===== src/rtl/hack_pkg.sv =====
// rtl/hack_pkg.sv - Hack CPU controller shared types, instruction field positions and jump rule.
package hack_pkg;

    typedef enum logic [2:0] {
        ST_FETCH  = 3'd0,
        ST_DECODE = 3'd1,
        ST_MREAD  = 3'd2,
        ST_EXEC   = 3'd3,
        ST_MWRITE = 3'd4
    } state_e;

    localparam int IBIT_CTYPE = 15;
    localparam int IBIT_A     = 12;
    localparam int COMP_HI    = 11;
    localparam int COMP_LO    = 6;
    localparam int DEST_A     = 5;
    localparam int DEST_D     = 4;
    localparam int DEST_M     = 3;
    localparam int JMP_HI     = 2;
    localparam int JMP_LO     = 0;

    // j[2]: jump if negative, j[1]: if zero, j[0]: if strictly positive.
    function automatic logic jump_taken(input logic [2:0] j, input logic zr, input logic ng);
        return (j[2] & ng) | (j[1] & zr) | (j[0] & ~ng & ~zr);
    endfunction

endpackage


===== src/rtl/hack_cpu_ctrl.sv =====
// rtl/hack_cpu_ctrl.sv - Multi-cycle Hack CPU controller: fetch/decode/execute sequencing, A/D/PC registers.
module hack_cpu_ctrl
    import hack_pkg::*;
#(
    parameter logic [14:0] RESET_PC = 15'h0000
) (
    input  logic        clk,
    input  logic        rst_n,
    output logic        imem_req,
    output logic [14:0] imem_addr,
    input  logic        imem_ack,
    input  logic [15:0] imem_rdata,
    output logic        dmem_req,
    output logic        dmem_we,
    output logic [14:0] dmem_addr,
    output logic [15:0] dmem_wdata,
    input  logic        dmem_ack,
    input  logic [15:0] dmem_rdata,
    output logic [15:0] alu_x,
    output logic [15:0] alu_y,
    output logic        alu_zx,
    output logic        alu_nx,
    output logic        alu_zy,
    output logic        alu_ny,
    output logic        alu_f,
    output logic        alu_no,
    input  logic [15:0] alu_out,
    input  logic        alu_zr,
    input  logic        alu_ng,
    output logic [14:0] pc
);

    state_e      state_q, state_d;
    logic [14:0] pc_q, pc_d;
    logic [14:0] maddr_q, maddr_d;
    logic [15:0] a_q, a_d;
    logic [15:0] d_q, d_d;
    logic [15:0] instr_q, instr_d;
    logic [15:0] m_q, m_d;
    logic [15:0] r_q, r_d;
    logic [14:0] pc_inc;

    assign pc_inc    = pc_q + 15'd1;
    assign pc        = pc_q;
    assign imem_addr = pc_q;

    always_ff @(posedge clk or negedge rst_n) begin
        if (!rst_n) begin
            state_q <= ST_FETCH;
            pc_q    <= RESET_PC;
            maddr_q <= 15'd0;
            a_q     <= 16'd0;
            d_q     <= 16'd0;
            instr_q <= 16'd0;
            m_q     <= 16'd0;
            r_q     <= 16'd0;
        end else begin
            state_q <= state_d;
            pc_q    <= pc_d;
            maddr_q <= maddr_d;
            a_q     <= a_d;
            d_q     <= d_d;
            instr_q <= instr_d;
            m_q     <= m_d;
            r_q     <= r_d;
        end
    end

    always_comb begin
        state_d    = state_q;
        pc_d       = pc_q;
        maddr_d    = maddr_q;
        a_d        = a_q;
        d_d        = d_q;
        instr_d    = instr_q;
        m_d        = m_q;
        r_d        = r_q;
        imem_req   = 1'b0;
        dmem_req   = 1'b0;
        dmem_we    = 1'b0;
        dmem_addr  = 15'd0;
        dmem_wdata = 16'd0;
        alu_x      = 16'd0;
        alu_y      = 16'd0;
        {alu_zx, alu_nx, alu_zy, alu_ny, alu_f, alu_no} = 6'd0;

        case (state_q)
            ST_FETCH: begin
                // Reset parks the FSM in FETCH; keep the request quiet until reset lifts.
                imem_req = rst_n;
                if (imem_ack) begin
                    instr_d = imem_rdata;
                    state_d = ST_DECODE;
                end
            end
            ST_DECODE: begin
                if (!instr_q[IBIT_CTYPE]) begin
                    a_d     = {1'b0, instr_q[14:0]};
                    pc_d    = pc_inc;
                    state_d = ST_FETCH;
                end else if (instr_q[IBIT_A]) begin
                    state_d = ST_MREAD;
                end else begin
                    state_d = ST_EXEC;
                end
            end
            ST_MREAD: begin
                dmem_req  = 1'b1;
                dmem_addr = a_q[14:0];
                if (dmem_ack) begin
                    m_d     = dmem_rdata;
                    state_d = ST_EXEC;
                end
            end
            ST_EXEC: begin
                alu_x = d_q;
                alu_y = instr_q[IBIT_A] ? m_q : a_q;
                {alu_zx, alu_nx, alu_zy, alu_ny, alu_f, alu_no} = instr_q[COMP_HI:COMP_LO];
                r_d     = alu_out;
                maddr_d = a_q[14:0];
                // Jump target and store address both come from A before this instruction's write.
                pc_d = jump_taken(instr_q[JMP_HI:JMP_LO], alu_zr, alu_ng) ? a_q[14:0] : pc_inc;
                if (instr_q[DEST_A]) a_d = alu_out;
                if (instr_q[DEST_D]) d_d = alu_out;
                state_d = instr_q[DEST_M] ? ST_MWRITE : ST_FETCH;
            end
            ST_MWRITE: begin
                dmem_req   = 1'b1;
                dmem_we    = 1'b1;
                dmem_addr  = maddr_q;
                dmem_wdata = r_q;
                if (dmem_ack) state_d = ST_FETCH;
            end
            default: state_d = ST_FETCH;
        endcase
    end

endmodule


===== config.mk =====
export PLATFORM = asap7
export DESIGN_NAME = hack_cpu_ctrl
export DESIGN_NICKNAME = d
export VERILOG_FILES = /design/src/rtl/hack_pkg.sv /design/src/rtl/hack_cpu_ctrl.sv
export SDC_FILE = /design/constraint.sdc
export NUM_CORES = 1
export LEC_CHECK = 0
export BUFFER_PORTS_ARGS = -buffer_cell BUFx2_ASAP7_75t_R
export CORE_ASPECT_RATIO = 0.7
export CORE_MARGIN = 1
export CORE_UTILIZATION = 50
export CORNER = TC
export DETAILED_ROUTE_END_ITERATION = 7
export GPL_TIMING_DRIVEN = 0
export MAX_ROUTING_LAYER = M5
export PLACE_DENSITY = 0.88
export SLEW_MARGIN = 20
export SYNTH_ARGS = -nofsm -noshare
export SYNTH_HDL_FRONTEND = slang
export SYNTH_SLANG_ARGS = --single-unit
export TNS_END_PERCENT = 1

===== constraint.sdc =====
# times in ps, capacitances in fF
create_clock -name clk -period 295 [get_ports clk]
set_input_delay 44.25 -clock clk [delete_from_list [all_inputs] [get_ports clk]]
set_output_delay 44.25 -clock clk [all_outputs]
set_load 0.5 [all_outputs]

# Word level (Yosys, flattened, before mapping)
# Cells that the tools add are included.
dict set report totals {
  out_inout_bits 102
  in_bits 54
  reg_bits 113
  elab_cells 62
}
dict set report op_classes {
  addsub 1
  n_eq_ne 9
  n_bitwise 8
  muxes 27
  n_reduce_logical 9
}
# cell n
set op_table {}
lappend op_table {{$mux 16} 6}
lappend op_table {{$pmux 15 s2} 2}
lappend op_table {{$pmux 16 s2} 1}
lappend op_table {{$mux 15} 2}
lappend op_table {{$add 15x1->15 const B} 1}
lappend op_table {{$pmux 3 s5} 1}
lappend op_table {{$mux 3} 4}
lappend op_table {{$mux 1} 10}
lappend op_table {{$ne 2x2->1 const B} 5}
lappend op_table {{$reduce_and 2->1} 4}
lappend op_table {{$eq 3x2->1 const B} 2}
lappend op_table {{$reduce_and 3->1} 2}
lappend op_table {{$and 1x1->1} 4}
lappend op_table {{$eq 3x1->1 const B} 1}
lappend op_table {{$eq 3x3->1 const B} 1}
lappend op_table {{$logic_not 3->1} 1}
lappend op_table {{$mux 2} 1}
lappend op_table {{$not 1->1} 2}
lappend op_table {{$or 1x1->1} 2}
lappend op_table {{$reduce_bool 2->1} 1}
lappend op_table {{$reduce_or 2->1} 1}

# Depth between registers and ports, before layout
# Gate-level depths: netlist (run 1).
dict set report depth {
  ltp_word 6
  ltp_mapped 9
  depth_no_buf 5
}

# Worst setup path after synthesis (run 1)
# Ideal clock, no wire load.
dict set report synth_timing {
  path_kind {reg2reg}
  from {reg pc_q[2], in the netlist imem_addr[2]}
  to {reg pc_q[14], in the netlist imem_addr[14]}
  setup_ps 8.5
  period_less_slack_ps 319.0
  t_arrival_ps 310.5
  slack_ps -24.0
  required_time_ps 286.5
  n_path_buf 0
  path_stages_with_launch 6
  path_cell_list {DFFASRHQNx1 > OR5x1 > OR4x2 > OR4x1 > OR4x1 > OA211x2}
}
dict set report synth_via {
  elab_chain_len 3
  elab_cells_between_ends 4
  classes_between {1 x add/sub; 3 x mux}
}
# element line_no
set synth_lines {}
lappend synth_lines {{start, declared} hack_cpu_ctrl.sv:34} ;# logic [14:0] pc_q, pc_d;
lappend synth_lines {{start signal, assigned} hack_cpu_ctrl.sv:59} ;# pc_q <= pc_d;
lappend synth_lines {{$add 15x1->15 *} hack_cpu_ctrl.sv:43} ;# assign pc_inc = pc_q + 15'd1;
lappend synth_lines {{$mux 15, on equally long branches} {hack_cpu_ctrl.sv:122, hack_cpu_ctrl.sv:97}}
lappend synth_lines {{$pmux 15 s2 *} hack_cpu_ctrl.sv:87} ;# case (state_q)
# Every way passes the cells marked *; elsewhere a longest branch is shown, timed or not. The select of a mux whose other input is x is not followed.
# A chain may end at the register's enable or synchronous reset.

# Worst setup path in the final report (run 1)
dict set report layout_timing {
  from {reg state_q[1]}
  to {out dmem_addr[8]}
}
dict set report layout_via {
  elab_chain_len 2
  elab_cells_between_ends 3
  classes_between {2 x eq/ne; 1 x mux}
}
# element line_no
set layout_lines {}
lappend layout_lines {{start, declared} hack_cpu_ctrl.sv:33} ;# state_e state_q, state_d;
lappend layout_lines {{start signal, assigned} hack_cpu_ctrl.sv:58} ;# state_q <= state_d;
lappend layout_lines {{$eq 3x3->1 / $eq 3x2->1 (equally long branches)} hack_cpu_ctrl.sv:87}
lappend layout_lines {{$pmux 15 s2 *} hack_cpu_ctrl.sv:87}
lappend layout_lines {{end, declared} hack_cpu_ctrl.sv:15} ;# output logic [14:0] dmem_addr,
# Every way passes the cells marked *; elsewhere a longest branch is shown, timed or not.

==> results of run 1 <==
-- stage by stage --
step | utilization [%] | instances | area, um2 | total power [mW] | hold slack [ps]
after global routing | 72.8 | 1086 | 124 | 2.73 | 0.749
after global placement | 62.2 | 939 | 106 | 1.99 | 58.4
final | 72.8 | 1086 | 124 | 2.66 | 4.39
after CTS | 72.1 | 1071 | 122 | 2.62 | 0.00184
after detailed placement | 62.7 | 941 | 106 | 2.01 | 58.8
after floorplan | - | 704 | 92.0 | 1.74 | 23.1
-- logic make-up (layout without fill, tap and decap cells) --
| logic type | Yosys count | after routing | share of synthesized area (%) |
|---|---|---|---|
| simple gates | 189 | 189 | 19.4 |
| buf+inv | 100 | 402 | 7.03 |
| compound gates | 189 | 189 | 24.3 |
| flops | 113 | 113 | 49.2 |
| other cells | 1 | 113 | 0.0502 |
-- layout by cell type (no fill, tap or decap), types with 4 or more instances in the layout --
| cell | instances |
|---|---|
| AND3x1_ASAP7_75t_R | 12 |
| OR4x1_ASAP7_75t_R | 6 |
| BUFx6f_ASAP7_75t_R | 16 |
| AO21x1_ASAP7_75t_R | 50 |
| BUFx2_ASAP7_75t_R | 265 |
| OA21x2_ASAP7_75t_R | 25 |
| INVx5_ASAP7_75t_R | 6 |
| AOI21x1_ASAP7_75t_R | 32 |
| OAI21x1_ASAP7_75t_R | 19 |
| OR2x2_ASAP7_75t_R | 4 |
| DFFASRHQNx1_ASAP7_75t_R | 113 |
| NOR2x1_ASAP7_75t_R | 72 |
| AND2x2_ASAP7_75t_R | 13 |
| INVx1_ASAP7_75t_R | 38 |
| INVx4_ASAP7_75t_R | 5 |
| AND4x1_ASAP7_75t_R | 5 |
| TIEHIx1_ASAP7_75t_R | 113 |
| BUFx3_ASAP7_75t_R | 37 |
| BUFx12f_ASAP7_75t_R | 8 |
| OAI22x1_ASAP7_75t_R | 16 |
| OA211x2_ASAP7_75t_R | 36 |
| AOI22x1_ASAP7_75t_R | 5 |
| OR3x1_ASAP7_75t_R | 12 |
| BUFx10_ASAP7_75t_R | 17 |
| NAND2x1_ASAP7_75t_R | 57 |
-- repair_timing --
action	in CTS	in global routing
cloned	3	0
pin swaps	6	1
hold buffers	85	14
endpoints found under the setup margin	139	115
resized for setup	110	4
endpoints found under the hold margin	95	14
setup buffers	11	1
-- cells in the mapped netlist (2+ instances only) --
master                   count  area share (%)
AND2x2_ASAP7_75t_R          13             1.3
AND3x1_ASAP7_75t_R          13             1.3
AND4x1_ASAP7_75t_R           5            0.59
AO21x1_ASAP7_75t_R          50             5.0
AO221x1_ASAP7_75t_R          2            0.33
AOI21x1_ASAP7_75t_R         32             4.3
AOI22x1_ASAP7_75t_R          5            0.84
BUFx2_ASAP7_75t_R           60             5.0
DFFASRHQNx1_ASAP7_75t_R    113              49
INVx1_ASAP7_75t_R           40             2.0
NAND2x1_ASAP7_75t_R         57             5.7
NOR2x1_ASAP7_75t_R          74             7.4
OA211x2_ASAP7_75t_R         36             4.8
OA21x2_ASAP7_75t_R          25             2.9
OAI21x1_ASAP7_75t_R         19             2.5
OAI22x1_ASAP7_75t_R         16             2.7
OR2x2_ASAP7_75t_R            4            0.40
OR3x1_ASAP7_75t_R           12             1.2
OR4x1_ASAP7_75t_R            6            0.70
OR5x1_ASAP7_75t_R            2            0.27
-- state kept, by name, indices dropped and copies added, names as in the netlist --
register and count:
a_q 16, d_q 16, instr_q 16, m_q 16, r_q 16, imem_addr 15
maddr_q 15, state_q 3
-- per-layer routing --
metal	vias to the layer above	GRT usage, %
M2	4107	29.8
M6	0	-
M4	111	4.58
M5	0	3.62
M7	-	-
M3	789	23.5
M1	2690	-
-- worst max-delay path by stage --
stage	to	slack, ps
after floorplan	imem_addr[14]	-21
after global placement	imem_req	-100
after detailed placement	alu_y[12]	-58
after CTS	dmem_addr[13]	-54
after global routing	dmem_addr[8]	-70
final	dmem_addr[8]	-66
-- cell type report --
class                           instances  share of cell area, %
Timing Repair Buffer                  271                   17.3
Inverter                               40                   1.46
Buffer                                 60                   5.48
Tie cell                              113                   4.00
Sequential cell                       113                   34.7
Clock inverter                         13                   1.36
Clock buffer                           18                   2.89
Multi-Input combinational cell        378                   31.0
Tap cell                               80                   1.89
-- critical path: stages, from the launching register on --
cell	delay, ps
DFFASRHQNx1_ASAP7_75t_R	63
BUFx6f_ASAP7_75t_R	25
BUFx6f_ASAP7_75t_R	19
OR3x1_ASAP7_75t_R	31
BUFx6f_ASAP7_75t_R	24
BUFx6f_ASAP7_75t_R	24
OAI22x1_ASAP7_75t_R	17
BUFx3_ASAP7_75t_R	23
-- report_power, final --
group          switching, mW  internal (mW)
registers              0.266          0.778
logic                  0.540          0.582
clock network          0.223          0.275
==> run summary, run 1 <==
The antenna diode count is 0, and the post-synthesis instance area is 87.1 um2. After layout, the worst path uses 122% of the clock period. The endpoint of the lowest-slack register-to-register path was imem_addr[14].

Transition time at the pin with the least slew margin: 132 ps. The tools report the peak supply drop as 9.09 mV. Most common flop cell mapped by yosys: DFFASRHQNx1_ASAP7_75t_R.

After detailed routing, the number of remaining DRC violations is 0. The clock latency on the worst-skew pair was 86 ps. Counting along the longest clock path gives a buffer depth of 2.

Prior to clock tree synthesis, the placed netlist has a worst setup slack of -58.3 ps. The number of synthesis warnings is 1, and the routability congestion estimate from global placement is 0.635. The checks that failed: negative setup slack.

Top routing layer in use: M5. The fraction of final layout cells sized beyond drive strength 1 works out to 44.4%. Port buffering added 155 buffers. In this run the worst setup path begins at state_q[1].

Detailed routing placed a total of 394 um of wire on M4. Synthesis produced a netlist whose cell count is 592. In this run the critical register-to-register path is launched from imem_addr[2]. The filler cells instantiated in the layout total 708.

The run finished, with violations left. From bottom edge to top edge, the die measures 13.0 um. After the last flow step, the layout net total stands at 1048.

For the total of max-cap violations, the log shows 0. The sequential cells in the finished layout cover a total of 42.8 um2. The analysis attributes to cell leakage a power of 103 nW.

For the register-to-register setup slack, the log shows -47 ps. Maximum fanout encountered on the critical timing path: 7. Via count of the routed design: 7697. The starting density of the core was 51.3%.

The standard-cell row count was 40. After clock tree synthesis, the clock-pin slew on the worst setup and hold paths is 15 ps. The area of the die is 232 um2. The length of routed M3 wiring is 1170 um, and the total length of routed wires is 2470 um. The critical path is of the flip-flop to output port type.

The total overflow left after global routing is 0. The number of top-level design ports is 156, and the final number of setup-violating endpoints is 99. Power density relative to cell area: 21600 mW/mm2.

Global-route total usage across every layer: 16.3%. Detailed placement ended at an HPWL of 1630 um. The run gives 170 um2 as the placeable core area.

The H-tree was split into 4 levels. The synthesized area divided by synthesized cell count was 0.147 um2. Setup repair after global routing could not meet its margin everywhere.

The worst pin sits at a relative slew slack of 58.6%. The worst hold path passes through 3 cells. Counting flops and latches in the post-synthesis netlist gives 113. The minimum setup slack in the final design was -66.0 ps. The area occupied by multi-input gates is 38.3 um2. Class of the most critical hold timing path: primary input to flip-flop. In this run the remaining antenna-violating nets after routing total 0. For the number of DRC markers after the initial detailed-route iteration, the log shows 211. The run gives 17 as the number of buffers inserted during clock tree synthesis. STA classifies the critical path endpoint as an output port. For the setup clock skew after layout, the log shows 5.92 ps.

The run gives 0 as the final count of pins violating max slew. STA classifies the critical path startpoint as a flip-flop. The number of search-and-repair iterations in the first detailed-routing pass is 4. Count of final hold-check violations: 0.

The first-pass GRT wire length was 3610 um. TritonCTS built the clock tree. The worst hold path begins at alu_out[11].

After detailed routing, the wire length on M2 is 809 um. The required time at the endpoint of the critical path was 251 ps. Synthesis instantiated 28 different standard cells from the library. The logs give 6843 for the via count of the first global-routing pass and 113 for the clock sink count. The end point of the most critical hold path is d_q[11]. Entering global routing, the biggest net connects 52 pins.

The via count normalized by instance count was 7.09. The cell sitting at the root of the clock tree is a BUFx4_ASAP7_75t_R. Compared with the post-synthesis result, the final layout area differs by 41.9%.

Of the synthesized area, sequential elements account for 49.2%. The number of cells on the worst reg-to-reg path is 5. After detailed routing, the average wire length per cell comes to 2.28 um.

For the finished layout, the period the worst path requires is 361 ps. For this run, asynchronously set or reset flops after synthesis account for 100%. The horizontal extent of the die came out at 17.8 um.

The tools report the peak clock frequency supported by timing as 2.77 GHz. The tools report the accumulated negative setup slack as -4336 ps. The critical path arrival came out at 317 ps.
(Power assumes the default switching activity.)
==> run 2, diff against run 1 <==
Settings changed: CTS_CLUSTER_SIZE from default to 12, PLACE_DENSITY 0.88 to default, PLACE_DENSITY_LB_ADDON from default to 0.12, RECOVER_POWER from default to 50.
==> run 2 against run 1 <==
Effect of this change: critical path type unchanged; cell area shrank 0.97%; clock-buffer cell count increased by 8; highest routed layer unchanged; die area stayed put; sequential power about the same; the flow still finishes with violations (negative setup slack); clock skew fell by 0.050 ps.
==> run summary, run 2 (synthesis results as in run 1) <==
After detailed routing, no signal wire sits above M5. The placeable core area is 170 um2 (unchanged), and the maximum fanout encountered on the critical timing path is 5 (-2). The peak clock frequency supported by timing is 2.85 GHz (+3.0%), and the clock slew seen by the registers of the worst setup and hold paths is 15 ps (about the same). Total of max-cap violations: 0 (unchanged). The number of cell instances on the worst register-to-register path was 5 (unchanged). The root buffer cell chosen for the clock tree is BUFx4_ASAP7_75t_R. The largest net degree at the start of global routing was 41 (-21%). The cell depth of the worst min-delay path was 3 (unchanged).

Clock latency on the worst-skew pair: 84 ps (about the same). Leaving out fill and tap cells, the most frequent cell in the layout is BUFx2_ASAP7_75t_R. The run gives 0 (unchanged) as the antenna diode count. The peak supply drop was 8.64 mV (-5.0%); the required time at the endpoint of the critical path was 251 ps (about the same). The M4 wire length was 329 um (-16%); the H-tree level count was 4 (unchanged). The tools report the final routed DRC violation total as 0 (unchanged).

The number of search-and-repair iterations in the first detailed-routing pass is 4 (unchanged), and the number of top-level design ports is 156 (unchanged). The per-cell routed wire length was 2.13 um (-6.6%); the minimum setup slack in the final design was -55.5 ps (+10.5 ps). The first-pass GRT wire length was 3540 um (-2.2%); the setup clock skew after layout was 5.87 ps (-0.0504 ps). The starting density of the core was 51.3% (unchanged). Number of buffers added on ports: 155 (unchanged). The register-to-register setup slack came out at -40 ps (+7 ps). The critical path arrival came out at 306 ps (-10 ps). STA classifies the critical path startpoint as a flip-flop.

The instance count after placement with tap cells included came out at 941 (unchanged). The final count of pins violating max slew is 0 (unchanged). The final reports fail on negative setup slack.

The via count of the routed design is 7329 (-4.8%). The tools report the number of buffers inserted during clock tree synthesis as 17 (unchanged). The remaining number of nets flagged by the antenna check after routing was 0 (unchanged). The number of DRC markers after the initial detailed-route iteration was 164 (-22%); the routability congestion estimate from global placement was 0.624 (-1.7%). The minimum clock period is 351 ps (-10.5 ps).

The run gives 2290 um (-7.2%) as the total length of routed wires. The final number of setup-violating endpoints was 88 (-11%); the global-route total usage across every layer was 15.9% (-0.32 points). The horizontal extent of the die is 17.8 um (unchanged), and the number of standard cells in the layout, taps in and fillers out is 1079 (-0.64%). The run gives 232 um2 (unchanged) as the area of the die. The via count normalized by instance count was 6.79 (-4.2%); the clock sink count was 113 (unchanged). The run finished, with violations left. Clock tree buffer depth: 2 (unchanged).

The class of the most critical hold timing path was primary input to flip-flop. Setup repair after global routing could not meet its margin everywhere. For the length of routed M3 wiring, the log shows 1030 um (-12%). TritonCTS built the clock tree. Transition time at the pin with the least slew margin: 186 ps (+53.4 ps). The standard-cell row count is 40 (unchanged), and the floorplan die height is 13.0 um (unchanged). In the layout the commonest cells are 256 x BUFx2_ASAP7_75t_R, 113 x DFFASRHQNx1_ASAP7_75t_R, 113 x TIEHIx1_ASAP7_75t_R. The wire length the detailed router placed on M2 is 833 um (+3.0%), and the via count of the first global-routing pass is 6816 (-0.39%).

The run gives 0 (unchanged) as the count of final hold-check violations. The fraction of final layout cells sized beyond drive strength 1 is 44.1% (-0.29 points). The power density relative to cell area works out to 21900 mW/mm2 (+1.5%). The final clock period utilization by the worst path came out at 119% (-3.6 points). The leakage power total is 102 nW (-0.89%). Total half-perimeter wirelength after legalization and detailed placement: 1690 um (+3.6%). The post-layout net count is 1040 (-0.76%), and the worst max-slew margin expressed relative to the limit is 42.0% (-17 points). The worst setup path is captured at an output port. For the post-placement cell area, the log shows 106 um2 (unchanged). Compared with the post-synthesis result, the final layout area differs by 40.5%.

The setup slack at placement was -58.7 ps (-0.360 ps). The type of the worst setup path was flip-flop to output port. The logs give 0 (unchanged) for the aggregate global routing overflow and 122 um2 (-0.97%) for the final non-filler cell area.
## run 2: cell types whose count changed in the layout (fill, tap and decap cells not counted), moves of 2 or more
cell | before | now
INVx5_ASAP7_75t_R | 6 | 0
BUFx10_ASAP7_75t_R | 17 | 21
BUFx12f_ASAP7_75t_R | 8 | 6
BUFx3_ASAP7_75t_R | 37 | 40
BUFx8_ASAP7_75t_R | 0 | 2
BUFx6f_ASAP7_75t_R | 16 | 18
CKINVDCx5p33_ASAP7_75t_R | 2 | 0
BUFx2_ASAP7_75t_R | 265 | 256
INVx4_ASAP7_75t_R | 5 | 2
BUFx4f_ASAP7_75t_R | 2 | 4
INVx3_ASAP7_75t_R | 1 | 5
## run 2: repair_timing
action                                 4_1_cts  5_1_grt
resized for setup                          103       11
hold buffers                                85        1
setup buffers                               12        4
cloned                                       4        0
endpoints found under the hold margin      105        1
pin swaps                                    6        3
setup endpoints to repair                  136      118
## run 2: through the flow
stage                     utilization, %  power [mW]  setup TNS [ps]  hold WS (ps)
after floorplan                        -        1.74           -77.0          23.1
after global placement              62.2        2.00           -2378          58.7
after detailed placement            62.7        2.02           -2558          59.2
after CTS                           72.0        2.67           -3333          2.80
after global routing                72.1        2.76           -4497         0.855
final                               72.1        2.68           -3695          3.89
## run 2: path summary, 6_finish.rpt
path,start,to
max,state_q[1],dmem_addr[1]
min,alu_out[7],d_q[7]
max reg2reg,imem_addr[3],imem_addr[14]
min reg2reg,r_q[15],r_q[15]
max in group asynchronous,rst_n,d_q[13]
min in group asynchronous,rst_n,m_q[9]
## run 2: layout make-up
cell class | count | area, um2
Clock inverter | 6 | 0.467
Fill cell | 858 | 47.4
Tap cell | 80 | 2.33
Clock buffer | 26 | 4.88
Buffer | 60 | 6.63
Sequential cell | 113 | 42.8
Multi-Input combinational cell | 378 | 38.3
Timing Repair Buffer | 263 | 20.1
Inverter | 40 | 1.79
Tie cell | 113 | 4.94
## run 2: layer usage
layer	vias up	track usage [%]
M3	611	22.5
M6	0	-
M2	3940	29.2
M1	2675	-
M5	0	3.82
M7	-	-
M4	103	4.93
## run 2: where the power goes
part | internal [mW] | switching [mW]
logic | 0.582 | 0.518
registers | 0.779 | 0.261
clock network | 0.344 | 0.195
total | 1.70 | 0.974
## run 2: critical path, stage by stage (launching register included)
cell and delay [ps]:
DFFASRHQNx1_ASAP7_75t_R 62, BUFx6f_ASAP7_75t_R 24, BUFx3_ASAP7_75t_R 19, OR3x1_ASAP7_75t_R 29
BUFx6f_ASAP7_75t_R 23, BUFx6f_ASAP7_75t_R 20, OAI22x1_ASAP7_75t_R 16, BUFx3_ASAP7_75t_R 24
==> run 3, diff against run 2 <==
--- a/constraint.sdc
+++ b/constraint.sdc
@@ -4,2 +4,2 @@
 set_output_delay 44.25 -clock clk [all_outputs]
-set_load 0.5 [all_outputs]
+set_load 1 [all_outputs]
==> run 3 against run 2 <==
Effect of this change: the run still ends with negative setup slack unresolved; flip-flop and latch count unchanged; die area did not move; final cell count stayed put; clock power is essentially flat; non-clock buffer count is the same; critical path type unchanged; critical endpoint unchanged; largest cell class unchanged; highest routed layer unchanged.
==> run summary, run 3 (synthesis results as in run 1) <==
The run finished, with violations left. The checks that failed: negative setup slack. The worst setup path is captured at an output port. The number of buffers inserted during clock tree synthesis is 17 (unchanged), and the critical path arrival is 308 ps (about the same). The clock tree buffer depth is 2 (unchanged). STA classifies the critical path startpoint as a flip-flop. The count of final hold-check violations came out at 0 (unchanged). CTS placed an instance of BUFx4_ASAP7_75t_R at the clock tree root. The highest-delay cell along the critical path is DFFASRHQNx1_ASAP7_75t_R. The logs give 41.6% (+0.5 points) for the combinational share of power and 0 (unchanged) for the final routed DRC violation total. For the global-route total usage across every layer, the log shows 15.9% (-0.024 points). The final design utilization came out at 72.1% (about the same). Leaving out fill and tap cells, the most frequent cell in the layout is BUFx2_ASAP7_75t_R. The number of buffer and inverter stages on the critical path came out at 5 (unchanged). The M4 wire length is 335 um (+1.8%). For the switching power total, the log shows 0.995 mW (+2.1%).

The logs give 1040 (unchanged) for the post-layout net count and 8.69 mV (+0.64%) for the peak supply drop. The wire length the detailed router placed on M2 is 825 um (-0.96%), and the via count of the first global-routing pass is 6792 (-0.35%). The clock slew seen by the registers of the worst setup and hold paths was 15 ps (about the same); the fraction of power spent switching nets was 36.8% (+0.48 points). The placeable core area was 170 um2 (unchanged). Final number of setup-violating endpoints: 88 (unchanged). The synthesis-to-finish area growth was 40.6% (about the same); the clock latency on the worst-skew pair was 84 ps (about the same). The aggregate global routing overflow is 0 (unchanged). The standard-cell row count is 40 (unchanged), and the worst stage delay on the critical path is 62 ps (about the same). The setup clock skew after layout was 5.55 ps (-0.319 ps); the fraction of final layout cells sized beyond drive strength 1 was 44.1% (unchanged). The maximum fanout encountered on the critical timing path is 5 (unchanged), and the via count of the routed design is 7380 (+0.70%). The kind of cell with the highest combined delay along the critical path is buffers and inverters. The logs give 51.3% (unchanged) for the starting density of the core and 1030 um (+0.39%) for the length of routed M3 wiring.

Worst max-slew margin expressed relative to the limit: 43.2% (+1.2 points). Total half-perimeter wirelength after legalization and detailed placement: 1690 um (unchanged). Required time at the endpoint of the critical path: 251 ps (about the same). The run gives 19.9% (-0.2 points) as the power share of the clock group.

The run gives 0 (unchanged) as the total of max-cap violations. The antenna diode count was 0 (unchanged); the transition time at the pin with the least slew margin was 182 ps (-3.81 ps). The power density relative to cell area works out to 22100 mW/mm2 (+0.76%). Setup repair after global routing could not meet its margin everywhere. Counting stages on the worst path, the most repeated cell is BUFx6f_ASAP7_75t_R. TritonCTS built the clock tree. The leakage power total is 102 nW (+0.32%). The clock sink count came out at 113 (unchanged). The accumulated negative setup slack is -3771 ps (-75.5 ps). The logs give 0 (unchanged) for the remaining number of nets flagged by the antenna check after routing and 2.70 mW (+0.82%) for the power consumption. The via count normalized by instance count is 6.84 (+0.70%), and the area of the die is 232 um2 (unchanged). The logs give 4 (unchanged) for the number of search-and-repair iterations in the first detailed-routing pass and 2300 um (about the same) for the total length of routed wires. The tools report the part of the total power dissipated in sequential elements as 38.5% (-0.3 points). In the layout the commonest cells are 251 x BUFx2_ASAP7_75t_R, 113 x DFFASRHQNx1_ASAP7_75t_R, 113 x TIEHIx1_ASAP7_75t_R.

Floorplan die height: 13.0 um (unchanged). The number of buffers added on ports works out to 155 (unchanged). The per-cell routed wire length works out to 2.13 um (about the same).

The H-tree level count was 4 (unchanged); the setup slack at placement was -59.8 ps (-1.16 ps). The peak clock frequency supported by timing was 2.84 GHz (-0.38%); the first-pass GRT wire length was 3530 um (about the same). Minimum setup slack in the final design: -56.8 ps (-1.32 ps). The tools report the internal power as 1.71 mW (about the same). The routability congestion estimate from global placement was 0.624 (unchanged).

The number of DRC markers after the initial detailed-route iteration was 189 (+15%); the largest net degree at the start of global routing was 41 (unchanged). The horizontal extent of the die works out to 17.8 um (unchanged). The signal on the critical path passes through BUFx6f -> BUFx3 -> OR3x1 -> BUFx6f -> BUFx6f -> OAI22x1 -> BUFx3. The setup path with the least slack is of type flip-flop to output port. The minimum clock period was 352 ps (+1.32 ps).

The final clock period utilization by the worst path is 119% (+0.45 points), and the final count of pins violating max slew is 0 (unchanged). The worst hold path belongs to the class primary input to flip-flop. For the number of top-level design ports, the log shows 156 (unchanged).
==> run 3: routing by layer <==
metal	global-route usage (%)	part of all wire, %	up-vias
M1	-	-	2675
M2	29.1	36	3965
M3	22.4	45	638
M4	4.98	15	102
M5	3.82	4.3	0
M6	-	0	0
M7	-	0	-
==> run 3: final cells by class <==
| class | count | area, um2 |
|---|---|---|
| Timing Repair Buffer | 263 | 20.2 |
| Fill cell | 856 | 47.3 |
| Tap cell | 80 | 2.33 |
| Clock inverter | 6 | 0.467 |
| Sequential cell | 113 | 42.8 |
| Clock buffer | 26 | 4.88 |
| Inverter | 40 | 1.79 |
| Tie cell | 113 | 4.94 |
| Multi-Input combinational cell | 378 | 38.3 |
| Buffer | 60 | 6.63 |
==> run 3: what timing repair did <==
item                       4_1_cts  5_1_grt
resized for setup              106       13
hold endpoints to repair       105        1
pin swaps                        6        3
setup buffers                   12        4
setup endpoints to repair      136      118
hold buffers                    85        1
gates cloned                     4        0
==> run 3: power groups by stage <==
stage	registers, mW	clock network, mW	logic (mW)
after detailed placement	1.05	0	0.989
after global routing	1.05	0.556	1.17
after global placement	1.04	0	0.971
after floorplan	0.994	0	0.764
final	1.04	0.538	1.12
after CTS	1.04	0.539	1.11
==> run 3: through the flow <==
step	instances	hold slack (ps)	area, um2
finish	1079	3.31	122
global route	1079	0.855	122
global placement	939	58.7	106
detailed placement	941	59.2	106
CTS	1074	2.80	122
floorplan	704	23.1	92.0
==> run 3: worst min-delay path, cell delays in order <==
cell                delay [ps]
BUFx2_ASAP7_75t_R           15
BUFx2_ASAP7_75t_R           19
OA21x2_ASAP7_75t_R          23
==> run 3: final timing paths <==
path | start | end | slack, ps | cells after the start
setup / recovery | state_q[1] | dmem_addr[1] | -57 | 7
hold / removal | alu_out[7] | d_q[7] | 3 | 3
setup reg to reg | imem_addr[3] | imem_addr[14] | -40 | 5
hold reg to reg | r_q[15] | r_q[15] | 58 | 1
max in group asynchronous | rst_n | d_q[13] | 94 | 5
min in group asynchronous | rst_n | m_q[9] | 41 | 4
